This design was run with a modified .lib file in place of the original IHP SG13G2 PDK's. Gate delays, capacitances and power were changed (see the excerpt below), so these are not the results of the original IHP SG13G2. The PDK's .lef, .gds and wire RC files are unchanged.

File: src/rtl/cpu_pkg.sv
// Shared CPU front-end types: fetch widths, reset PC, PC step and the {instr, pc} packet.
// The occupancy encoding of the fetch output register pair also lives here.
package cpu_pkg;
   localparam int          INSTR_W  = 32;
   localparam int          ADDR_W   = 32;
   localparam logic [31:0] RESET_PC = 32'h0000_0000;
   localparam logic [31:0] PC_STEP  = 32'd4;

   typedef struct packed {
      logic [INSTR_W-1:0] instr;
      logic [ADDR_W-1:0]  pc;
   } fetch_pkt_t;

   typedef enum logic [1:0] {
      OCC_EMPTY = 2'd0,
      OCC_ONE   = 2'd1,
      OCC_TWO   = 2'd2
   } occ_e;
endpackage

File: src/rtl/fetch_skid_buf.sv
// Output register plus 1-entry skid for fetch packets; a landing packet is visible the next cycle.
// Never drops a packet while out_rdy is low; the producer must stop issuing once occupancy is TWO.
module fetch_skid_buf
   import cpu_pkg::*;
(
   input  logic       clk,
   input  logic       rst_n,
   input  logic       flush,
   input  logic       in_vld,
   input  fetch_pkt_t in_dat,
   input  logic       out_rdy,
   output logic       out_vld,
   output fetch_pkt_t out_dat,
   output occ_e       occ
);

   fetch_pkt_t skid_dat;

   always_ff @(posedge clk or negedge rst_n) begin
      if (!rst_n) begin
         occ      <= OCC_EMPTY;
         out_vld  <= 1'b0;
         out_dat  <= '0;
         skid_dat <= '0;
      end else if (flush) begin
         occ     <= OCC_EMPTY;
         out_vld <= 1'b0;
      end else begin
         case (occ)
            OCC_EMPTY: begin
               if (in_vld) begin
                  out_dat <= in_dat;
                  out_vld <= 1'b1;
                  occ     <= OCC_ONE;
               end
            end
            OCC_ONE: begin
               // out_vld is high here, so out_rdy alone means a handshake
               if (in_vld && out_rdy) begin
                  out_dat <= in_dat;
               end else if (in_vld) begin
                  skid_dat <= in_dat;
                  occ      <= OCC_TWO;
               end else if (out_rdy) begin
                  out_vld <= 1'b0;
                  occ     <= OCC_EMPTY;
               end
            end
            OCC_TWO: begin
               if (out_rdy) begin
                  out_dat <= skid_dat;
                  occ     <= OCC_ONE;
               end
            end
            default: begin
               occ     <= OCC_EMPTY;
               out_vld <= 1'b0;
            end
         endcase
      end
   end

endmodule

File: src/rtl/instr_fetch_unit.sv
// Fetch stage: PC, ROM issue and redirect flush ahead of a skid-buffered {instr, pc} output.
// ROM data lands 1 cycle after issue; issue stalls under backpressure. IFETCH_PERF_CNT_EN adds fetch_count.
module instr_fetch_unit
   import cpu_pkg::*;
#(
   parameter int                ADDR_W   = cpu_pkg::ADDR_W,
   parameter logic [ADDR_W-1:0] RESET_PC = cpu_pkg::RESET_PC,
   parameter int                INSTR_W  = cpu_pkg::INSTR_W
)(
   input  logic               clk,
   input  logic               rst_n,
   output logic               imem_req,
   output logic [ADDR_W-1:0]  imem_addr,
   input  logic [INSTR_W-1:0] imem_rdata,
   input  logic               redirect_valid,
   input  logic [ADDR_W-1:0]  redirect_pc,
   output logic               instr_valid,
   input  logic               instr_ready,
   output logic [INSTR_W-1:0] instr,
   output logic [ADDR_W-1:0]  instr_pc
`ifdef IFETCH_PERF_CNT_EN
   ,
   output logic [31:0]        fetch_count
`endif
);

   logic [ADDR_W-1:0] pc_q;
   logic [ADDR_W-1:0] issued_pc_q;
   logic              inflight_q;
   occ_e              occ;
   fetch_pkt_t        rsp_pkt;
   fetch_pkt_t        out_pkt;
   logic [1:0]        redirect_lsb_unused;

   assign redirect_lsb_unused = redirect_pc[1:0];

   // Stop issuing when the response could have nowhere to land next cycle.
   assign imem_req  = rst_n && !redirect_valid && (occ != OCC_TWO) &&
                      !((occ == OCC_ONE) && inflight_q && !instr_ready);
   assign imem_addr = pc_q;

   always_ff @(posedge clk or negedge rst_n) begin
      if (!rst_n) begin
         pc_q        <= {RESET_PC[ADDR_W-1:2], 2'b00};
         issued_pc_q <= '0;
         inflight_q  <= 1'b0;
      end else if (redirect_valid) begin
         pc_q       <= {redirect_pc[ADDR_W-1:2], 2'b00};
         inflight_q <= 1'b0;
      end else begin
         inflight_q <= imem_req;
         if (imem_req) begin
            pc_q        <= pc_q + ADDR_W'(PC_STEP);
            issued_pc_q <= pc_q;
         end
      end
   end

   assign rsp_pkt = '{instr: imem_rdata, pc: issued_pc_q};

   fetch_skid_buf u_skid (
      .clk     (clk),
      .rst_n   (rst_n),
      .flush   (redirect_valid),
      .in_vld  (inflight_q && !redirect_valid),
      .in_dat  (rsp_pkt),
      .out_rdy (instr_ready),
      .out_vld (instr_valid),
      .out_dat (out_pkt),
      .occ     (occ)
   );

   assign instr    = out_pkt.instr;
   assign instr_pc = out_pkt.pc;

`ifdef IFETCH_PERF_CNT_EN
   // Redirects do not clear this; a handshake in a redirect cycle still counts.
   always_ff @(posedge clk or negedge rst_n) begin
      if (!rst_n) begin
         fetch_count <= 32'd0;
      end else if (instr_valid && instr_ready) begin
         fetch_count <= fetch_count + 32'd1;
      end
   end
`else
   // Handshakes are not counted in this build.
`endif

endmodule

File: config.mk
export PLATFORM = ihp-sg13g2
export DESIGN_NAME = instr_fetch_unit
export DESIGN_NICKNAME = d
export VERILOG_FILES = /design/src/rtl/cpu_pkg.sv /design/src/rtl/fetch_skid_buf.sv /design/src/rtl/instr_fetch_unit.sv
export SDC_FILE = /design/constraint.sdc
export NUM_CORES = 1
export LEC_CHECK = 0
export BUFFER_PORTS_ARGS = -buffer_cell sg13g2_buf_4
export CORE_MARGIN = 20
export CORE_UTILIZATION = 46
export CTS_BUF_LIST = sg13g2_buf_2 sg13g2_buf_4 sg13g2_buf_8
export CTS_CLUSTER_DIAMETER = 50
export DETAILED_ROUTE_END_ITERATION = 10
export HOLD_SLACK_MARGIN = 0.05
export LIB_FILES = /design/modified/sg13g2_stdcell_typ_1p20V_25C.lib
export PLACE_DENSITY = 0.71
export SYNTH_ARGS = -nofsm -noshare
export SYNTH_HDL_FRONTEND = slang
export SYNTH_SLANG_ARGS = --single-unit
File: constraint.sdc
create_clock -name clk -period 3.08 [get_ports clk]
set_clock_uncertainty 0.1 [all_clocks]
set_input_delay 0.616 -clock clk [delete_from_list [all_inputs] [get_ports clk]]
set_output_delay 0.616 -clock clk [all_outputs]
set_load 0.01 [all_outputs]
File: ihp-sg13g2_excerpts/config.mk
# From ihp-sg13g2/config.mk (excerpt)
# A value set with ?= is a default, which the design's own settings replace.
export DONT_USE_CELLS += \
sg13g2_lgcp_1 \
sg13g2_sighold \
sg13g2_slgcp_1 \
sg13g2_dfrbp_2
export CORE_MARGIN ?= 17.5
export PLACE_DENSITY ?= 0.65
export MIN_ROUTING_LAYER    ?= Metal2
export MAX_ROUTING_LAYER    ?= Metal5
File: ihp-sg13g2_excerpts/tech.lef
# From ihp-sg13g2/lef/sg13g2_tech.lef (excerpt)
LAYER Metal1
  TYPE ROUTING ;
  DIRECTION HORIZONTAL ;
  PITCH 0.42 ;
  WIDTH 0.16 ;
END Metal1
LAYER Metal2
  TYPE ROUTING ;
  DIRECTION VERTICAL ;
  PITCH 0.48 ;
  WIDTH 0.20 ;
END Metal2
LAYER Metal3
  TYPE ROUTING ;
  DIRECTION HORIZONTAL ;
  PITCH 0.42 ;
  WIDTH 0.20 ;
END Metal3
LAYER Metal4
  TYPE ROUTING ;
  DIRECTION VERTICAL ;
  PITCH 0.48 ;
  WIDTH 0.20 ;
END Metal4
LAYER Metal5
  TYPE ROUTING ;
  DIRECTION HORIZONTAL ;
  PITCH 0.42 ;
  WIDTH 0.20 ;
END Metal5
# From ihp-sg13g2/lef/sg13g2_stdcell.lef (excerpt)
SITE CoreSite
  CLASS CORE ;
  SIZE 0.48 BY 3.78 ;
END CoreSite
File: ihp-sg13g2_excerpts/setRC.tcl
# From ihp-sg13g2/setRC.tcl (excerpt)
# kohm/um and pF/um, for estimates until the routed wires are extracted.
set_layer_rc -layer Metal2 -resistance 2.53519E-03 -capacitance 1.69121E-04
set_layer_rc -layer Metal3 -resistance 1.54329E-03 -capacitance 1.82832E-04
set_layer_rc -layer Metal4 -resistance 6.31424E-04 -capacitance 1.66454E-04
set_layer_rc -layer Metal5 -resistance 6.84051E-04 -capacitance 8.57431E-05
set_wire_rc -signal -resistance 2.07259E-03 -capacitance 1.73072E-04
set_wire_rc -clock -resistance 2.48603E-03 -capacitance 1.44812E-04
File: ihp-sg13g2_excerpts/modified/cells.lib
/* modified .lib (not the original values) */
/* An excerpt, not the whole library; the values are the modified ones that the flow read. It holds,
   for a selection of cell families, the type with the most instances after synthesis (run 1). It
   also covers part of the worst setup path after synthesis (run 1). Delay tables are given for some
   arcs of that path, cut to the rows and columns near its slews and loads. Where several tables fit
   an arc's edges, the slowest sets its delay; tables that set no delay on this path are left out.
   Further tables are examples, with their first few index points only. Other cells, attributes and
   tables are omitted. */
/* /design/modified/sg13g2_stdcell_typ_1p20V_25C.lib (modified) */
library (sg13g2_stdcell_typ_1p20V_25C) {
  delay_model : table_lookup;
  capacitive_load_unit (1,pf);
  leakage_power_unit : "1pW";
  time_unit : "1ns";
  voltage_unit : "1V";
  nom_voltage : 1.2;
  power_lut_template (POWER_7x7ds1) {
    variable_1 : input_transition_time;
    variable_2 : total_output_net_capacitance;
  }
  lu_table_template (TIMING_DELAY_7x7ds1) {
    variable_1 : input_net_transition;
    variable_2 : total_output_net_capacitance;
  }
  power_lut_template (passive_POWER_7x1ds1) {
    variable_1 : input_transition_time;
  }
  cell (sg13g2_a21oi_1) {
    area : 9.072;
    cell_leakage_power : 67.5414;
    pin (Y) {
      direction : "output";
      function : "!((A1*A2)+B1)";
    }
    pin (A1) {
      direction : "input";
      capacitance : 0.0029235;
      rise_capacitance : 0.00289634;
      fall_capacitance : 0.00295066;
    }
    pin (A2) {
      direction : "input";
      capacitance : 0.00295801;
      rise_capacitance : 0.00300295;
      fall_capacitance : 0.00291307;
    }
    pin (B1) {
      direction : "input";
      capacitance : 0.00279194;
      rise_capacitance : 0.00286034;
      fall_capacitance : 0.00272356;
    }
  }
  cell (sg13g2_a221oi_1) {
    area : 14.5152;
    pin (Y) {
      direction : "output";
      function : "!((A1*A2)+(B1*B2)+C1)";
      timing () {
        related_pin : "B1";
        timing_sense : negative_unate;
        timing_type : combinational;
        when : "(A1 * !A2 * B2 * !C1)";
        cell_rise (TIMING_DELAY_7x7ds1) {
          index_1 ("0.0186, 0.0966");
          index_2 ("0.001, 0.0234, 0.039");
          values ( \
            "0.143153, 0.444348, 0.65068", \
            "0.183158, 0.488925, 0.696153" \
          );
        }
      }
    }
    pin (A1) {
      direction : "input";
      capacitance : 0.00287755;
      rise_capacitance : 0.00285301;
      fall_capacitance : 0.00290209;
    }
    pin (A2) {
      direction : "input";
      capacitance : 0.0029124;
      rise_capacitance : 0.00295924;
      fall_capacitance : 0.00286556;
    }
    pin (B1) {
      direction : "input";
      capacitance : 0.00283679;
      rise_capacitance : 0.00282872;
      fall_capacitance : 0.00284486;
    }
    pin (B2) {
      direction : "input";
      capacitance : 0.00292997;
      rise_capacitance : 0.00299269;
      fall_capacitance : 0.00286726;
    }
    pin (C1) {
      direction : "input";
      capacitance : 0.00277022;
      rise_capacitance : 0.00284537;
      fall_capacitance : 0.00269508;
    }
  }
  cell (sg13g2_and2_1) {
    area : 9.072;
    cell_leakage_power : 82.566;
    pin (X) {
      direction : "output";
      function : "(A*B)";
      timing () {
        related_pin : "A";
        timing_sense : positive_unate;
        timing_type : combinational;
        cell_rise (TIMING_DELAY_7x7ds1) {
          index_1 ("0.0186, 0.0966");
          index_2 ("0.001, 0.0234, 0.039");
          values ( \
            "0.0994462, 0.202623, 0.268178", \
            "0.147731, 0.252368, 0.317808" \
          );
        }
      }
    }
    pin (A) {
      direction : "input";
      capacitance : 0.00200862;
      rise_capacitance : 0.00201005;
      fall_capacitance : 0.00200718;
    }
    pin (B) {
      direction : "input";
      capacitance : 0.00200353;
      rise_capacitance : 0.00204571;
      fall_capacitance : 0.00196136;
    }
  }
  cell (sg13g2_buf_1) {
    area : 7.2576;
    cell_leakage_power : 107.007;
    pin (X) {
      direction : "output";
      function : "A";
    }
    pin (A) {
      direction : "input";
      capacitance : 0.00176544;
      rise_capacitance : 0.00178833;
      fall_capacitance : 0.00174256;
    }
  }
  cell (sg13g2_buf_2) {
    area : 9.072;
    pin (X) {
      direction : "output";
      function : "A";
      timing () {
        related_pin : "A";
        timing_sense : positive_unate;
        timing_type : combinational;
        cell_rise (TIMING_DELAY_7x7ds1) {
          index_1 ("0.0186, 0.0966, 0.174");
          index_2 ("0.001, 0.0468");
          values ( \
            "0.10709, 0.241046", \
            "0.178601, 0.314621", \
            "0.22487, 0.363719" \
          );
        }
      }
    }
    pin (A) {
      direction : "input";
      capacitance : 0.00204302;
      rise_capacitance : 0.00207714;
      fall_capacitance : 0.00200891;
    }
  }
  cell (sg13g2_dfrbpq_1) {
    area : 48.9888;
    cell_leakage_power : 285.889;
    pin (Q) {
      direction : "output";
      function : "IQ";
      timing () {
        related_pin : "CLK";
        timing_sense : non_unate;
        timing_type : rising_edge;
        cell_rise (TIMING_DELAY_7x7ds1) {
          index_1 ("0.0186, 0.0966, 0.174");
          index_2 ("0.001, 0.0234");
          values ( \
            "0.190701, 0.270298", \
            "0.236537, 0.316836", \
            "0.267853, 0.348005" \
          );
        }
      }
    }
    pin (CLK) {
      direction : "input";
      capacitance : 0.00240962;
      rise_capacitance : 0.00258333;
      fall_capacitance : 0.00220696;
      internal_power () {
        rise_power (passive_POWER_7x1ds1) {
          index_1 ("0.0186, 0.0966");
          values ( \
            "0.0185586, 0.0179096" \
          );
        }
      }
    }
    pin (D) {
      direction : "input";
      capacitance : 0.00123507;
      rise_capacitance : 0.00122629;
      fall_capacitance : 0.00124386;
    }
    pin (RESET_B) {
      direction : "input";
      capacitance : 0.00442539;
      rise_capacitance : 0.00443403;
      fall_capacitance : 0.00441819;
    }
    ff (IQ,IQN) {
      clear : "RESET_B'";
      clocked_on : "CLK";
      next_state : "D";
    }
  }
  cell (sg13g2_inv_1) {
    area : 5.4432;
    cell_leakage_power : 29.6115;
    pin (Y) {
      direction : "output";
      function : "!(A)";
      timing () {
        related_pin : "A";
        timing_sense : negative_unate;
        timing_type : combinational;
        cell_rise (TIMING_DELAY_7x7ds1) {
          index_1 ("0.0966, 0.174");
          index_2 ("0.001, 0.0234, 0.039");
          values ( \
            "0.0625384, 0.199985, 0.270577", \
            "0.0776511, 0.252817, 0.331642" \
          );
        }
      }
    }
    pin (A) {
      direction : "input";
      capacitance : 0.00286745;
      rise_capacitance : 0.0029192;
      fall_capacitance : 0.00281571;
    }
  }
  cell (sg13g2_mux2_1) {
    area : 18.144;
    cell_leakage_power : 187.218;
    pin (X) {
      direction : "output";
      function : "(!S*A0)+(S*A1)";
      timing () {
        related_pin : "A0";
        timing_sense : positive_unate;
        timing_type : combinational;
        cell_rise (TIMING_DELAY_7x7ds1) {
          index_1 ("0.0186, 0.0966, 0.174");
          index_2 ("0.001, 0.0234");
          values ( \
            "0.0816506, 0.154637", \
            "0.118354, 0.191684", \
            "0.14333, 0.217583" \
          );
        }
      }
      internal_power () {
        related_pin : "S";
        rise_power (POWER_7x7ds1) {
          index_1 ("0.0186, 0.0966");
          index_2 ("0.001, 0.0234, 0.039");
          values ( \
            "0.0116183, 0.0121054, 0.0121406", \
            "0.0115014, 0.0119638, 0.0120386" \
          );
        }
      }
    }
    pin (A0) {
      direction : "input";
      capacitance : 0.00186297;
      rise_capacitance : 0.00189142;
      fall_capacitance : 0.00183451;
    }
    pin (A1) {
      direction : "input";
      capacitance : 0.00193269;
      rise_capacitance : 0.00196102;
      fall_capacitance : 0.00190435;
    }
    pin (S) {
      direction : "input";
      capacitance : 0.00338371;
      rise_capacitance : 0.00341472;
      fall_capacitance : 0.0033527;
    }
  }
  cell (sg13g2_nand2_1) {
    area : 7.2576;
    cell_leakage_power : 61.7467;
    pin (Y) {
      direction : "output";
      function : "!(A*B)";
    }
    pin (A) {
      direction : "input";
      capacitance : 0.00222217;
      rise_capacitance : 0.00225428;
      fall_capacitance : 0.00219005;
    }
    pin (B) {
      direction : "input";
      capacitance : 0.00229315;
      rise_capacitance : 0.00238394;
      fall_capacitance : 0.00220235;
    }
  }
  cell (sg13g2_nand2b_1) {
    area : 9.072;
    pin (Y) {
      direction : "output";
      function : "!(!A_N*B)";
      timing () {
        related_pin : "B";
        timing_sense : negative_unate;
        timing_type : combinational;
        cell_fall (TIMING_DELAY_7x7ds1) {
          index_1 ("0.0966, 0.174");
          index_2 ("0.001, 0.0234, 0.039");
          values ( \
            "0.0917536, 0.251949, 0.34927", \
            "0.113139, 0.298247, 0.400417" \
          );
        }
      }
    }
    pin (A_N) {
      direction : "input";
      capacitance : 0.00172648;
      rise_capacitance : 0.00174952;
      fall_capacitance : 0.00170344;
    }
    pin (B) {
      direction : "input";
      capacitance : 0.00232953;
      rise_capacitance : 0.00242066;
      fall_capacitance : 0.00223842;
    }
  }
  cell (sg13g2_nor2_1) {
    area : 7.2576;
    cell_leakage_power : 51.4126;
    pin (Y) {
      direction : "output";
      function : "!(A+B)";
    }
    pin (A) {
      direction : "input";
      capacitance : 0.00261498;
      rise_capacitance : 0.00259047;
      fall_capacitance : 0.00263949;
    }
    pin (B) {
      direction : "input";
      capacitance : 0.00251039;
      rise_capacitance : 0.00257378;
      fall_capacitance : 0.00244699;
    }
  }
  cell (sg13g2_nor2b_1) {
    area : 9.072;
    pin (Y) {
      direction : "output";
      function : "!(A+!B_N)";
      timing () {
        related_pin : "A";
        timing_sense : negative_unate;
        timing_type : combinational;
        cell_fall (TIMING_DELAY_7x7ds1) {
          index_1 ("0.0186, 0.0966");
          index_2 ("0.001, 0.0234");
          values ( \
            "0.0358584, 0.120888", \
            "0.0706499, 0.196452" \
          );
        }
      }
    }
    pin (A) {
      direction : "input";
      capacitance : 0.00251419;
      rise_capacitance : 0.00257775;
      fall_capacitance : 0.00245064;
    }
    pin (B_N) {
      direction : "input";
      capacitance : 0.0019487;
      rise_capacitance : 0.00197467;
      fall_capacitance : 0.00192274;
    }
  }
  cell (sg13g2_o21ai_1) {
    area : 9.072;
    cell_leakage_power : 72.1848;
    pin (Y) {
      direction : "output";
      function : "!((A1+A2)*B1)";
      timing () {
        related_pin : "A1";
        timing_sense : negative_unate;
        timing_type : combinational;
        cell_rise (TIMING_DELAY_7x7ds1) {
          index_1 ("0.0186, 0.0966");
          index_2 ("0.001, 0.0234, 0.039");
          values ( \
            "0.103604, 0.346622, 0.513025", \
            "0.14779, 0.39685, 0.563692" \
          );
        }
      }
      internal_power () {
        related_pin : "B1";
        rise_power (POWER_7x7ds1) {
          index_1 ("0.0186, 0.0966");
          index_2 ("0.001, 0.0234");
          values ( \
            "0.00193328, 0.00251954", \
            "0.0017582, 0.0022501" \
          );
        }
      }
    }
    pin (A1) {
      direction : "input";
      capacitance : 0.00222522;
      rise_capacitance : 0.00228636;
      fall_capacitance : 0.00216409;
    }
    pin (A2) {
      direction : "input";
      capacitance : 0.0022048;
      rise_capacitance : 0.00232818;
      fall_capacitance : 0.00208142;
    }
    pin (B1) {
      direction : "input";
      capacitance : 0.00211836;
      rise_capacitance : 0.00217775;
      fall_capacitance : 0.00205896;
    }
  }
  cell (sg13g2_or4_1) {
    area : 14.5152;
    cell_leakage_power : 119.145;
    pin (X) {
      direction : "output";
      function : "(A+B+C+D)";
      timing () {
        related_pin : "A";
        timing_sense : positive_unate;
        timing_type : combinational;
        cell_rise (TIMING_DELAY_7x7ds1) {
          index_1 ("0.0186, 0.0966");
          index_2 ("0.001, 0.0234, 0.039");
          values ( \
            "0.095921, 0.194811, 0.257554", \
            "0.157095, 0.255768, 0.318532" \
          );
        }
      }
    }
    pin (A) {
      direction : "input";
      capacitance : 0.0024067;
      rise_capacitance : 0.00241895;
      fall_capacitance : 0.00239445;
    }
    pin (B) {
      direction : "input";
      capacitance : 0.00232235;
      rise_capacitance : 0.00235499;
      fall_capacitance : 0.00228972;
    }
    pin (C) {
      direction : "input";
      capacitance : 0.00229188;
      rise_capacitance : 0.00233929;
      fall_capacitance : 0.00224448;
    }
    pin (D) {
      direction : "input";
      capacitance : 0.00221553;
      rise_capacitance : 0.00231251;
      fall_capacitance : 0.00211855;
    }
  }
  cell (sg13g2_tielo) {
    area : 7.2576;
    cell_leakage_power : 42.229;
    pin (L_LO) {
      direction : "output";
      function : "0";
    }
  }
  cell (sg13g2_xor2_1) {
    area : 14.5152;
    cell_leakage_power : 166.335;
    pin (X) {
      direction : "output";
      function : "(A^B)";
      timing () {
        related_pin : "A";
        timing_sense : non_unate;
        timing_type : combinational;
        cell_rise (TIMING_DELAY_7x7ds1) {
          index_1 ("0.0186, 0.0966");
          index_2 ("0.001, 0.0234");
          values ( \
            "0.0645988, 0.209734", \
            "0.0960736, 0.246144" \
          );
        }
      }
    }
    pin (A) {
      direction : "input";
      capacitance : 0.00436641;
      rise_capacitance : 0.00441837;
      fall_capacitance : 0.00431443;
    }
    pin (B) {
      direction : "input";
      capacitance : 0.00390306;
      rise_capacitance : 0.00396475;
      fall_capacitance : 0.00384138;
    }
  }
}
(results with the modified .lib)
# Word level (Yosys, flattened, before mapping)
# Index checks and enable logic that the tools add are counted.
[op_classes]
n_bitwise = 2
n_eq_ne = 13
n_reduce_logical = 18
addsub = 1
muxes = 20
[ops]
columns = ["operator", "n"]
rows = [
  ["$mux 64", 3],
  ["$pmux 64 s3", 1],
  ["$mux 32", 2],
  ["$add 32x3->32 const B", 1],
  ["$mux 2", 6],
  ["$ne 3x3->1 const B", 4],
  ["$reduce_and 5->1", 2],
  ["$reduce_and 4->1", 2],
  ["$logic_and 1x1->1", 7],
  ["$mux 1", 6],
  ["$ne 2x2->1 const B", 3],
  ["$pmux 2 s3", 1],
  ["$ne 2x1->1 const B", 2],
  ["$ne 4x3->1 const B", 1],
  ["$logic_not 1->1", 3],
  ["$ne 3x2->1 const B", 1],
  ["$pmux 1 s3", 1],
  ["$reduce_bool 3->1", 1],
  ["$eq 2x1->1 const B", 1],
  ["$eq 2x2->1 const B", 1],
  ["$logic_not 2->1", 1],
  ["$not 1->1", 2],
  ["$reduce_and 2->1", 1],
  ["$reduce_bool 2->1", 1],
]
[word_totals]
word_cells = 63
out_inout_bits = 98
inputBits = 68
register_bits = 196

# Logic depth before layout (Yosys ltp)
# Gate-level depths: netlist (run 1).
[logic_depth]
ltp_word = 7
mapped_depth = 8
depth_no_buf = 5

# Hierarchy
# From an unflattened synthesis (run 1), not the netlist that was laid out.
[unflattened]
cells_unflattened = 704
area_unflattened_um2 = 16258.2
[modules_own_cells]
columns = ["module", "area_per_inst_um2", "seq_area_each_um2", "n_inst", "cells_per_inst"]
rows = [
  ["fetch_skid_buf", 10636.0, 6417.5, 1, 367],
  ["instr_fetch_unit", 5622.2, 2988.3, 1, 337],
]

# Worst setup path before layout (run 1)
# OpenSTA, ideal clock, no wires.
[synth_timing]
path_kind = "input -> output"
start = "in instr_ready"
end = "out imem_req"
required_time_ps = 2364
setup_slack_ps = 448
path_stages = 8
t_arrival_ps = 1916
path_buffers = 4
cell_sequence = "buf_2 nor2b_1 a221oi_1 buf_1 nand2b_1 buf_2 buf_2 inv_1"
[synth_between]
elab_chain_len = 4
[synth_rtl]
columns = ["element", "line_no", "rtl"]
rows = [
  ["start: declaration", "instr_fetch_unit.sv:18", "input logic instr_ready,"],
  ["$logic_not 1->1", "instr_fetch_unit.sv:39", "!((occ == OCC_ONE) && inflight_q && !instr_ready);"],
  ["$logic_and 1x1->1", "instr_fetch_unit.sv:39", ""],
  ["$logic_not 1->1", "instr_fetch_unit.sv:39", ""],
  ["$logic_and 1x1->1", "instr_fetch_unit.sv:38", "assign imem_req = rst_n && !redirect_valid && (occ != OCC_TWO) &&"],
  ["end: declaration", "instr_fetch_unit.sv:12", "output logic imem_req,"],
]
# No other way between the ends.

# Worst setup path in the final report (run 1)
[layout_timing]
start = "reg u_skid.occ[1]"
end = "out imem_req"
[layout_between]
elab_chain_len = 5
elab_cells_between_ends = 7
classes_between = "eq/ne (2); reduce/logical (5)"
[layout_rtl]
columns = ["element", "line_no", "rtl"]
rows = [
  ["start: declaration", "fetch_skid_buf.sv:14", "output occ_e occ"],
  ["start signal: assignment", "fetch_skid_buf.sv:21", "occ <= OCC_EMPTY;"],
  ["start signal: assignment", "fetch_skid_buf.sv:26", "occ <= OCC_EMPTY;"],
  ["start signal: assignment", "fetch_skid_buf.sv:34", "occ <= OCC_ONE;"],
  ["$eq 2x1->1", "instr_fetch_unit.sv:39", ""],
  ["$logic_and 1x1->1 (2 in series)", "instr_fetch_unit.sv:39", ""],
  ["$logic_not 1->1", "instr_fetch_unit.sv:39", ""],
  ["$logic_and 1x1->1 *", "instr_fetch_unit.sv:38", ""],
]
# Every way passes the cells marked *; elsewhere a longest branch is shown, timed or not.

# Use of the excerpt's cells after synthesis (run 1)
[synth_cell_usage]
columns = ["cell", "n", "total_area_um2"]
rows = [
  ["dfrbpq_1", 188, 9209.9],
  ["nand2_1", 99, 718.5],
  ["mux2_1", 93, 1687.4],
  ["o21ai_1", 93, 843.7],
  ["and2_1", 71, 644.1],
  ["a21oi_1", 67, 607.8],
  ["buf_1", 45, 326.6],
  ["xor2_1", 24, 348.4],
  ["buf_2", 18, 163.3],
  ["nor2_1", 6, 43.5],
  ["inv_1", 6, 32.7],
  ["nand2b_1", 4, 36.3],
  ["nor2b_1", 2, 18.1],
  ["a221oi_1", 1, 14.5],
  ["or4_1", 1, 14.5],
  ["tielo", 1, 7.3],
  ["other types (13)", 52, 607.8],
  ["all cells", 771, 15324.4],
]

# Cell delays on the worst setup path before layout (run 1)
# OpenSTA, ideal clock, no wires.
[synth_path_start]
path_kind = "input -> output"
port_arrival_ns = 0.6160
[synth_path_arcs]
columns = ["cell", "arc", "edges", "in_slew_ns", "fanout", "output_load_pF", "cell_delay_ns"]
rows = [
  ["buf_2", "A to X", "rise to rise", 0.0000, 6, 0.0138, 0.1275],
  ["nor2b_1", "A to Y", "rise to fall", 0.0750, 3, 0.0069, 0.0910],
  ["a221oi_1", "B1 to Y", "fall to rise", 0.0640, 1, 0.0018, 0.1772],
  ["buf_1", "A to X", "rise to rise", 0.1421, 5, 0.0110, 0.2389],
  ["nand2b_1", "B to Y", "rise to fall", 0.1107, 1, 0.0020, 0.1031],
  ["buf_2", "A to X", "fall to fall", 0.0553, 7, 0.0160, 0.1879],
  ["buf_2", "A to X", "fall to fall", 0.0733, 10, 0.0304, 0.2418],
  ["inv_1", "A to Y", "fall to rise", 0.1133, 2, 0.0112, 0.1323],
]
[synth_path_end]
t_arrival_ns = 1.9157
required_time_ns = 2.3640
setup_slack_ns = 0.4483

(results with the modified .lib)
==> results of run 1 <==
-- sequential cells by signal, summed over array words and instances (netlist names) --
name             count
u_skid.out_dat      62
issued_pc_q         30
imem_addr           30
inflight_q           1
u_skid.out_vld       1
u_skid.occ           2
u_skid.skid_dat     62
-- per-stage QoR --
| stage | instances | hold slack [ns] | utilization | setup WS (ns) | total power, W |
|---|---|---|---|---|---|
| after floorplan | 774 | 0.242 | - | 0.448 | 0.00716 |
| after global placement | 985 | 0.253 | 0.557 | 0.282 | 0.00781 |
| after detailed placement | 985 | 0.255 | 0.557 | 0.250 | 0.00783 |
| after CTS | 1038 | 0.116 | 0.593 | 0.408 | 0.0102 |
| after global routing | 1038 | 0.0870 | 0.593 | 0.104 | 0.0104 |
| final | 1038 | 0.155 | 0.593 | 0.450 | 0.0102 |
-- final timing paths --
kind | to | slack [ns] | startpoint
worst min register to register | u_skid.skid_dat[29] | 0.27 | u_skid.skid_dat[29]
worst min-delay path | imem_addr[5] | 0.16 | redirect_pc[5]
max in group asynchronous | u_skid.out_dat[49] | 0.96 | rst_n
worst max register to register | imem_addr[22] | 0.60 | imem_addr[7]
min in group asynchronous | issued_pc_q[7] | 0.19 | rst_n
worst max-delay path | imem_req | 0.45 | u_skid.occ[1]
-- cells in the final DEF, fill, tap and decap left out --
master and instances:
and4_1 4, nor2_1 6, nor4_2 1, buf_2 8, or4_1 1, nor2b_2 1
buf_4 159, xor2_1 24, a21oi_1 67, nand2b_1 4, buf_1 109, a21o_1 1
and3_1 3, o21ai_1 93, mux2_1 93, a221oi_1 1, nor3_1 1, nor2b_1 2
a22oi_1 1, and2_1 71, nand3_1 14, buf_8 49, xnor2_1 3, nand4_1 17
inv_1 10, nand2_1 99, tielo 4, nand3b_1 4, dfrbpq_1 188
-- cell type report --
class / count / area (um^2)
clock buffer: 49 / 1160
clock inverter: 4 / 21.8
fill: 1621 / 13200
inverter: 6 / 32.7
multi-input combinational: 511 / 5550
sequential: 188 / 9210
tie: 4 / 29.0
timing repair buffer: 276 / 3170
-- report_power, final --
part           internal (W)  switching, W
logic              0.000682      0.000304
clock network       0.00186      0.000581
registers           0.00656      0.000171
-- cell families (layout without fill, tap and decap cells) --
family                    after synthesis  in the layout  share of synthesized area
AOI/OAI and AO/OA                     163            163                     0.0972
xor gates and xnor gates               27             27                     0.0256
buffers and inverters                  71            335                     0.0366
DFF                                   188            188                      0.601
muxes                                  93             93                      0.110
other                                   1              4                   0.000474
and+or+nand+nor                       228            228                      0.129
-- per-layer routing --
layer | vias up | global-route usage | part of all wire
Metal2 | 2637 | 0.168 | 0.50
Metal5 | - | 0 | 0
Metal1 | 3329 | - | -
Metal3 | 50 | 0.134 | 0.50
Metal4 | 0 | 0 | 0.0091
==> summary.md, run 1 <==
| Metric | Value |
|---|---|
| Setup bufs post-CTS | 0 |
| Global-route total usage across every layer | 0.0749 |
| Final setup vio count | 0 |
| Taps Inserted | 0 |
| Critical-path cell list | nor2b_2, a221oi_1, nand2b_1, inv_1, buf_4 |
| DRC | 0 |
| Metal2 Routed Length | 13,700 um |
| Clock slew at reported path FFs | roughly 0.050 ns |
| # resized after CTS | 0 |
| Hold Buf Count CTS | 0 |
| Antenna diodes | 0 |
| Final Hold Viols | 0 |
| Gpl congestion | between 0.5 and 0.6 |
| Clk sink count | around 190 |
| Number of max-fanout violations in the final report | 1 |
| Crit path max fanout | 7 |
| Final #Nets | roughly 1,100 |
| Final WL | ~28,000 um |
| WL per Instance | about 27 um |
| Clock Tree Root | buf_8 |
| Synth Flop Type | dfrbpq_1 |
| Layout cell share with drive strength beyond 1 | 0.210 |
| Global-route wire length before repair | approximately 43,000 um |
| Sequential fraction of the synthesis area | 0.601 |
| DIE AREA | 49,500 um^2 |
| Final instance area | ~19,000 um^2 |
| Levels on crit path | 5 |
| Area growth from synthesis to final layout | 25.1% |
| Worst min path class | input pin to register |
| Std-Cell Rows | 47 |
| Crit path DAT | between 1.5 and 2 ns |
| Netlist cell types | 29 |
| Die Ht | between 200 and 250 um |
| Worst Setup Start Kind | register |
| Largest net degree at the start of global routing | 17 |
| CP bufs+invs | 2 |
| DIE WIDTH | between 200 and 250 um |
| Via/cell ratio | between 5 and 6 |
| Initial core utilization | 0.474 |
| Post-route ant nets | 0 |
| Slew at the pin closest to its max-slew limit | around 0.47 ns |
| Status | complete, but fails checks |
| Overflow after GRT | 0 |
| Yosys top cell by area | dfrbpq_1 |
| Slowest-stage cell, CP | dfrbpq_1 |
| Final worst-path cycle share | 0.854 |
| Worst Reg2Reg Path Length in Cells | 6 |
| Kind of critical path | register to primary output |
| Tmin final | ~2.6 ns |
| Syn Area/Cell | between 15 and 20 um^2 |
| VDD IR max | 6.83 mV |
| H-tree levels | 5 |
| Share of the synthesized area in the top cell type | 0.601 |
| Port bufs | between 150 and 200 |
| WP data required | 2.36 ns |
| Max clock buf depth | 3 |
| Most frequent cell after synthesis | dfrbpq_1 |
| Crit end category | primary output |
| I/O Pins | around 170 |
| Max-slew violations | 0 |
| Setup TNS | 0 ns |
| WL Metal3 | 13,700 um |
| Max Clock Freq | 380 MHz |
| Number of storage elements in the synthesis netlist | around 190 |
| Max Cap Viol | 0 |
| Vias in the first global route | between 6,000 and 7,000 |
| Dpl hpwl | approximately 22,000 um |
| Failing checks | max-fanout violations |
| DR iter-0 viols | approximately 280 |
| TritonCTS Buffers | 49 |
| CP peak stage delay | roughly 0.3 ns |
| TritonCTS clock tree | done |
| Synth area leaders | dfrbpq_1, mux2_1, o21ai_1, nand2_1, and2_1 |
| Synth warn | 1 |
| TritonRoute pass-1 iters | 4 |
| Post-Synthesis Cells | 771 |
| Routed length on Metal4 | roughly 250 um |
| PwrDens | 530 nW/um^2 |
| Placed cell area | between 15,000 and 20,000 um^2 |
| Commonest cells post-synth | dfrbpq_1, nand2_1, mux2_1, o21ai_1, and2_1 |
| RSZ-0062 raised after global routing | no |
| Core area | approximately 32,000 um^2 |
| Slew margin rel. | 0.813 |
| Hold Path Stages | 2 |
| Antenna violations before repair | 0 |
| Delay-heaviest family, CP | buffers and inverters |
| Leak | approximately 710 nW |
| Vias | between 6,000 and 7,000 |
| Worst-Skew Late Latency | slightly above 0.6 ns |
| Cell Area, Synth | between 15,000 and 20,000 um^2 |
Power figures use the tool's default switching activity.
==> inputs of run 2 (changes only) <==
--- a/config.mk
+++ b/config.mk
@@ -5,7 +5,8 @@
 export SDC_FILE = /design/constraint.sdc
 export NUM_CORES = 1
 export LEC_CHECK = 0
-export BUFFER_PORTS_ARGS = -buffer_cell sg13g2_buf_4
+export BUFFER_PORTS_ARGS = -buffer_cell sg13g2_buf_2
+export CAP_MARGIN = 20
 export CORE_MARGIN = 20
 export CORE_UTILIZATION = 46
 export CTS_BUF_LIST = sg13g2_buf_2 sg13g2_buf_4 sg13g2_buf_8
==> constraint.sdc (replaced) <==
create_clock -name clk -period 3.08 [get_ports clk]
set_clock_uncertainty 0.1 [all_clocks]
set_input_delay 0.616 -clock clk [delete_from_list [all_inputs] [get_ports clk]]
set_output_delay 0.616 -clock clk [all_outputs]
set_load 0.1 [all_outputs]
(results with the modified .lib)
==> run 2 against run 1 <==
  * Non-clock buffer count did not move
  * Sequential power barely moved
  * Critical path depth did not move
  * Total power rose by 6.1%
  * First-iteration DRC count rose by 5.4%
  * Via count fell by 0.13%
  * Sequential cell count did not move
  * The run still ends with max-fanout violations unresolved
  * Combinational power rose by 62%
  * Clock power barely moved
  * Global-route usage barely moved
  * Largest cell class unchanged
  * Clock-buffer cell count did not move
==> summary.md, run 2 (synthesized netlist as in run 1, its figures left out) <==
| Metric | Value |
|---|---|
| Status | complete, but fails checks |
| Failing checks | max-fanout violations |
| VDD IR max | 6.09 mV (-11%) |
| Sequential fraction of design power | 0.624 (-0.039) |
| Slew margin rel. | 0.791 (-0.0212) |
| Overflow after GRT | 0 (unchanged) |
| Tmin final | 2.82 ns (+0.188 ns) |
| Antenna violations before repair | 0 (unchanged) |
| TritonCTS Buffers | 49 (unchanged) |
| Psw | 0.00185 W (+75%) |
| Switching share of power | 0.171 (+0.0674) |
| H-tree levels | 5 (unchanged) |
| Commonest non-fill, non-tap cell in the layout | dfrbpq_1 |
| WL per Instance | 26.5 um (-0.44%) |
| Utilization after layout | 0.566 (-0.0268) |
| TritonCTS clock tree | done |
| TritonRoute pass-1 iters | 4 (unchanged) |
| Worst Setup Start Kind | register |
| Slowest-stage cell, CP | buf_2 |
| Taps Inserted | 0 (unchanged) |
| PwrDens | 589 nW/um^2 (+11%) |
| Port bufs | 159 (unchanged) |
| Leak | 720 nW (+0.68%) |
| Critical-path cell list | nor2b_2, a221oi_1, nand2b_1, inv_1, buf_2 |
| Vias in the first global route | 6,543 (+1.5%) |
| RSZ-0062 raised after global routing | no |
| Slew at the pin closest to its max-slew limit | 0.523 ns (+0.0533 ns) |
| Max clock buf depth | 3 (unchanged) |
| Antenna diodes | 0 (unchanged) |
| Max Cap Viol | 0 (unchanged) |
| Power share of the combinational group | 0.148 (+0.051) |
| Setup bufs post-CTS | 0 (unchanged) |
| Layout cell share with drive strength beyond 1 | 0.209 (-0.000963) |
| Worst min path class | input pin to register |
| Initial core utilization | 0.474 (unchanged) |
| CP peak stage delay | 0.47 ns (+0.17 ns) |
| Delay-heaviest family, CP | buffers and inverters |
| Crit path max fanout | 7 (unchanged) |
| Clock Tree Root | buf_8 |
| Clk sink count | 188 (unchanged) |
| Dpl hpwl | 22,000 um (+0.77%) |
| Hold Buf Count CTS | 0 (unchanged) |
| Hold Slack | 0.148 ns (-0.00673 ns) |
| Most frequent cells in the layout | dfrbpq_1, buf_2, buf_1 |
| Post-Place Cells | 985 (unchanged) |
| Die Ht | 223 um (unchanged) |
| Std-Cell Rows | 47 (unchanged) |
| Biggest regs | u_skid.out_dat (62), u_skid.skid_dat (62) |
| DR iter-0 viols | 292 (+5.4%) |
| DIE WIDTH | 223 um (unchanged) |
| Post-route ant nets | 0 (unchanged) |
| Final worst-path cycle share | 0.915 (+0.0610) |
| Max Clock Freq | 355 MHz (-6.7%) |
| Worst-Skew Late Latency | 0.63 ns (about the same) |
| Crit path DAT | 2.10 ns (+0.19 ns) |
| Kind of critical path | register to primary output |
| DRC | 0 (unchanged) |
| Clock slew at reported path FFs | 0.05 ns (about the same) |
| # resized after CTS | 0 (unchanged) |
| Final WL | 27,600 um (-0.44%) |
| Final Hold Viols | 0 (unchanged) |
| Final #Nets | 1,104 (unchanged) |
| Largest net degree at the start of global routing | 17 (unchanged) |
| Gpl congestion | 0.538 (-0.41%) |
| WP data required | 2.36 ns (about the same) |
| Crit end category | primary output |
| Area growth from synthesis to final layout | 19.4% |
| Core area | 32,300 um^2 (unchanged) |
| Number of max-fanout violations in the final report | 1 (unchanged) |
| Global-route wire length before repair | 42,900 um (+0.37%) |
| Fin worst setup slack | 0.262 ns (-0.188 ns) |
| CP bufs+invs | 2 (unchanged) |
| Vias | 6,008 (-0.13%) |
| I/O Pins | 166 (unchanged) |
| Max-slew violations | 0 (unchanged) |
| Global-route total usage across every layer | 0.0751 (+0.000198) |
| Final cell count without fillers | 1,038 (unchanged) |
| Clk pwr share | 0.228 (-0.012) |
| DIE AREA | 49,500 um^2 (unchanged) |
| Final setup vio count | 0 (unchanged) |
| Via/cell ratio | 5.79 (-0.13%) |
| Post-Place Worst Slack | 0.166 ns (-0.0838 ns) |
| Int Power | 0.00893 W (-1.9%) |
| Setup TNS | 0 ns (unchanged) |
[run 2: final cells by class]
cell class                 instances  area (um^2)
sequential                       188         9210
tie                                4         29.0
clock buffer                      49         1160
timing repair buffer             276         2300
multi-input combinational        511         5550
clock inverter                     4         21.8
fill                            1753        14000
inverter                           6         32.7
[run 2: path summary, 6_finish.rpt]
path                                        to  slack [ns]           startpoint  depth (start not counted)
max                                   imem_req        0.26        u_skid.occ[1]                          5
min                               imem_addr[5]        0.15       redirect_pc[5]                          2
max reg2reg                      imem_addr[25]        0.64         imem_addr[8]                          6
min reg2reg                u_skid.skid_dat[12]        0.27  u_skid.skid_dat[12]                          1
max in group asynchronous   u_skid.out_dat[18]        0.84                rst_n                          5
min in group asynchronous        imem_addr[11]        0.27                rst_n                          1
[run 2: metal layers]
metal   vias to the layer above  track usage  part of all wire  wire [um]
Metal1                     3323            -                 -          -
Metal5                        -            0                 0          0
Metal2                     2631        0.171              0.50      13700
Metal4                        0            0             0.011        314
Metal3                       54        0.132              0.49      13600
[run 2: power groups by stage]
stage          logic, W  clock network (W)  registers [W]
2_1_floorplan  0.000370                  0        0.00758
3_3_place_gp    0.00160                  0        0.00681
3_5_place_dp    0.00161                  0        0.00682
4_1_cts         0.00161            0.00248        0.00673
5_1_grt         0.00168            0.00258        0.00676
6_report        0.00160            0.00245        0.00672
[run 2: through the flow]
stage | cell area (um^2) | total power, W
final | 18300 | 0.0108
after global routing | 18300 | 0.0110
after CTS | 18300 | 0.0108
after detailed placement | 17100 | 0.00843
after global placement | 17100 | 0.00841
after floorplan | 15300 | 0.00795
==> inputs of run 3 (changes only) <==
--- a/config.mk
+++ b/config.mk
@@ -17,4 +17,5 @@
 export PLACE_DENSITY = 0.71
 export SYNTH_ARGS = -nofsm -noshare
 export SYNTH_HDL_FRONTEND = slang
+export SYNTH_HIERARCHICAL = 1
 export SYNTH_SLANG_ARGS = --single-unit
(results with the modified .lib)
==> run 3 against run 2 <==
  * The flow still finishes with violations (max-fanout violations)
  * Critical path depth unchanged
  * Area after synthesis increased by 6.1%
  * Synthesized cell count shrank 8.7%
  * Non-clock buffer count is 24 lower
  * Wire length is 11% higher
  * Die area is 5.0% higher
  * Sequential cell count is 4 higher
  * Clock-buffer cell count stayed put
  * Sequential power is 0.6% lower
  * Via count is 0.15% higher
  * Maximum frequency decreased by 0.85%
==> summary.md, run 3 <==
| Metric | Value |
|---|---|
| Status | complete, but fails checks |
| Worst Setup Start Kind | register |
| Final worst-path cycle share | 0.923 (+0.00785) |
| TritonRoute pass-1 iters | 4 (unchanged) |
| H-tree levels | 5 (unchanged) |
| Hold Slack | 0.157 ns (+0.00895 ns) |
| Vias in the first global route | 6,556 (+0.20%) |
| Commonest cells post-synth | mux2_1, dfrbpq_1, nand2_1, o21ai_1, nand3_1 |
| Std-Cell Rows | 49 (+4.3%) |
| Area growth from synthesis to final layout | 16.3% |
| Post-route ant nets | 0 (unchanged) |
| Hold Startpoint | imem_rdata[31] |
| Clk sink count | 192 (+2.1%) |
| Biggest regs | u_skid/out_dat (64), u_skid/skid_dat (64) |
| Worst hold endpoint | u_skid/skid_dat[63] |
| Final Hold Viols | 0 (unchanged) |
| Worst min path class | input pin to register |
| Overflow after GRT | 0 (unchanged) |
| Kind of critical path | register to primary output |
| Cell Area, Synth | 16,300 um^2 (+6.1%) |
| Taps Inserted | 0 (unchanged) |
| R2r endpoint | u_skid/out_dat[41] |
| VDD IR max | 6.76 mV (+11%) |
| Max clock buf depth | 3 (unchanged) |
| Largest net degree at the start of global routing | 17 (unchanged) |
| Number of storage elements in the synthesis netlist | 192 (+2.1%) |
| TritonCTS clock tree | done |
| Port bufs | 161 (+1.3%) |
| Die Ht | 228 um (+2.5%) |
| WP data required | 2.36 ns (about the same) |
| Max-slew violations | 0 (unchanged) |
| Post-Synthesis Cells | 704 (-8.7%) |
| Layout cell share with drive strength beyond 1 | 0.242 (+0.0332) |
| Worst-Skew Late Latency | 0.62 ns (about the same) |
| DRC | 0 (unchanged) |
| Clock slew at reported path FFs | 0.06 ns (about the same) |
| Syn Area/Cell | 23.1 um^2 (+16%) |
| Slew margin rel. | 0.788 (-0.00374) |
| Post-Place Worst Slack | -0.0182 ns (-0.185 ns) |
| Share of the synthesized area in the top cell type | 0.579 (-0.0225) |
| Yosys top cell by area | dfrbpq_1 |
| RSZ-0062 raised after global routing | no |
| Crit end category | primary output |
| Failing checks | max-fanout violations |
| R2r setup slk | 0.59 ns (-0.05 ns) |
| Final setup vio count | 0 (unchanged) |
| Fin worst setup slack | 0.238 ns (-0.0242 ns) |
| Hold Buf Count CTS | 0 (unchanged) |
| Commonest non-fill, non-tap cell in the layout | mux2_1 |
| Hold Path Stages | 2 (unchanged) |
| Global-route total usage across every layer | 0.0784 (+0.00338) |
| Netlist cell types | 38 (+31%) |
| Crit path max fanout | 7 (unchanged) |
| DR iter-0 viols | 212 (-27%) |
| Synth area leaders | dfrbpq_1, mux2_1, o21ai_1, buf_16, nand2_1 |
| Sequential fraction of the synthesis area | 0.579 (-0.0225) |
| DIE AREA | 52,000 um^2 (+5.0%) |
| Vias | 6,017 (+0.15%) |
| Crit path DAT | 2.13 ns (+0.03 ns) |
| Most frequent cells in the layout | mux2_1, dfrbpq_1, buf_2 |
| Max Cap Viol | 0 (unchanged) |
| Antenna diodes | 0 (unchanged) |
| Most frequent cell after synthesis | mux2_1 |
| Max Clock Freq | 352 MHz (-0.85%) |
| Synth Flop Type | dfrbpq_1 |
| Synth warn | 4 (+3) |
| Clock Tree Root | buf_8 |
| Design Power | 0.0110 W (+2.4%) |
| Slew at the pin closest to its max-slew limit | 0.533 ns (+0.00939 ns) |
| WL per Instance | 31.6 um (+19%) |
| Filler Cell Count | 1,794 (+2.3%) |
| Worst R2R Start | inflight_q |
| DIE WIDTH | 228 um (+2.5%) |
| Setup bufs post-CTS | 0 (unchanged) |
| I/O Pins | 166 (unchanged) |
| Antenna violations before repair | 0 (unchanged) |
| Via/cell ratio | 6.23 (+7.6%) |
| Setup TNS | 0 ns (unchanged) |
| Number of max-fanout violations in the final report | 1 (unchanged) |
| Tmin final | 2.84 ns (+0.0242 ns) |
| Gpl congestion | 0.570 (+5.9%) |
| Leak | 828 nW (+15%) |
| Final #Nets | 1,036 (-6.2%) |
| Global-route wire length before repair | 46,600 um (+8.9%) |
| Dpl hpwl | 23,900 um (+8.3%) |
| Worst Reg2Reg Path Length in Cells | 7 (+1) |
| Final WL | 30,600 um (+11%) |
| Initial core utilization | 0.468 (-0.00643) |
| Core area | 34,800 um^2 (+7.6%) |
| PwrDens | 584 nW/um^2 (-0.85%) |
| TritonCTS Buffers | 49 (unchanged) |
==> run 3: changes by cell type after synthesis, sizes merged, moves of 24 or more <==
cell / change
o21ai: -53
a21oi: -52
mux2: +113
xor2: -24
and2: -66
nand2: -55
==> run 3: logic make-up (layout without fill, tap and decap cells) <==
| logic type | Yosys count | in the layout | share of synthesized area |
|---|---|---|---|
| mux | 206 | 206 | 0.230 |
| flops | 192 | 192 | 0.579 |
| simple gates | 153 | 153 | 0.0887 |
| compound gates | 80 | 80 | 0.0492 |
| buf+inv | 71 | 328 | 0.0519 |
| other cells | 1 | 6 | 0.000446 |
| xor+xnor | 1 | 1 | 0.000893 |
==> run 3: how the worst max path moves through the flow <==
stage	from	to	slack (ns)	cells past startpoint
global placement	redirect_valid	u_skid/out_dat[61]	0.03	8
floorplan	redirect_valid	u_skid/out_dat[0]	0.12	10
global route	u_skid/occ[0]	imem_req	0.08	5
finish	u_skid/occ[0]	imem_req	0.24	5
detailed placement	redirect_valid	u_skid/out_dat[36]	-0.02	8
CTS	u_skid/occ[1]	imem_req	0.08	5
==> run 3: through the flow <==
stage | instance area (um^2) | util | instances
floorplan | 16300 | - | 709
global placement | 17700 | 0.510 | 917
detailed placement | 17700 | 0.510 | 917
CTS | 18900 | 0.544 | 966
global route | 18900 | 0.544 | 966
finish | 18900 | 0.544 | 966
==> run 3: layout make-up <==
class	instances	area [um^2]	area share
Tie cell	6	43.5	0.00230
Inverter	27	149	0.00787
Clock buffer	49	1160	0.0611
Sequential cell	192	9410	0.497
Multi-Input combinational cell	440	6010	0.318
Timing Repair Buffer	252	2150	0.114
==> run 3: what timing repair did <==
action                                  in CTS  in global routing
cloned                                       0                  0
gates resized for setup                      2                  1
hold endpoints to repair                     0                  0
endpoints found under the setup margin       1                  1
==> run 3: layer usage <==
layer | wire length (um) | vias up | GRT usage
Metal1 | - | 3180 | -
Metal2 | 14500 | 2734 | 0.179
Metal3 | 15100 | 103 | 0.137
Metal4 | 921 | 0 | 0.00247
Metal5 | 0 | - | 0
==> run 3: worst max-delay path, stage by stage, from the launching register on <==
cell	delay (ns)
dfrbpq_1	0.28
nor2b_1	0.28
a21oi_2	0.26
nand2_2	0.18
inv_2	0.19
buf_8	0.30
==> run 3: report_power, final <==
group          switching (W)  internal [W]  total [W]
registers           0.000144       0.00654    0.00668
clock network       0.000612       0.00186    0.00247
logic                0.00127      0.000610    0.00188
total                0.00203       0.00901     0.0110
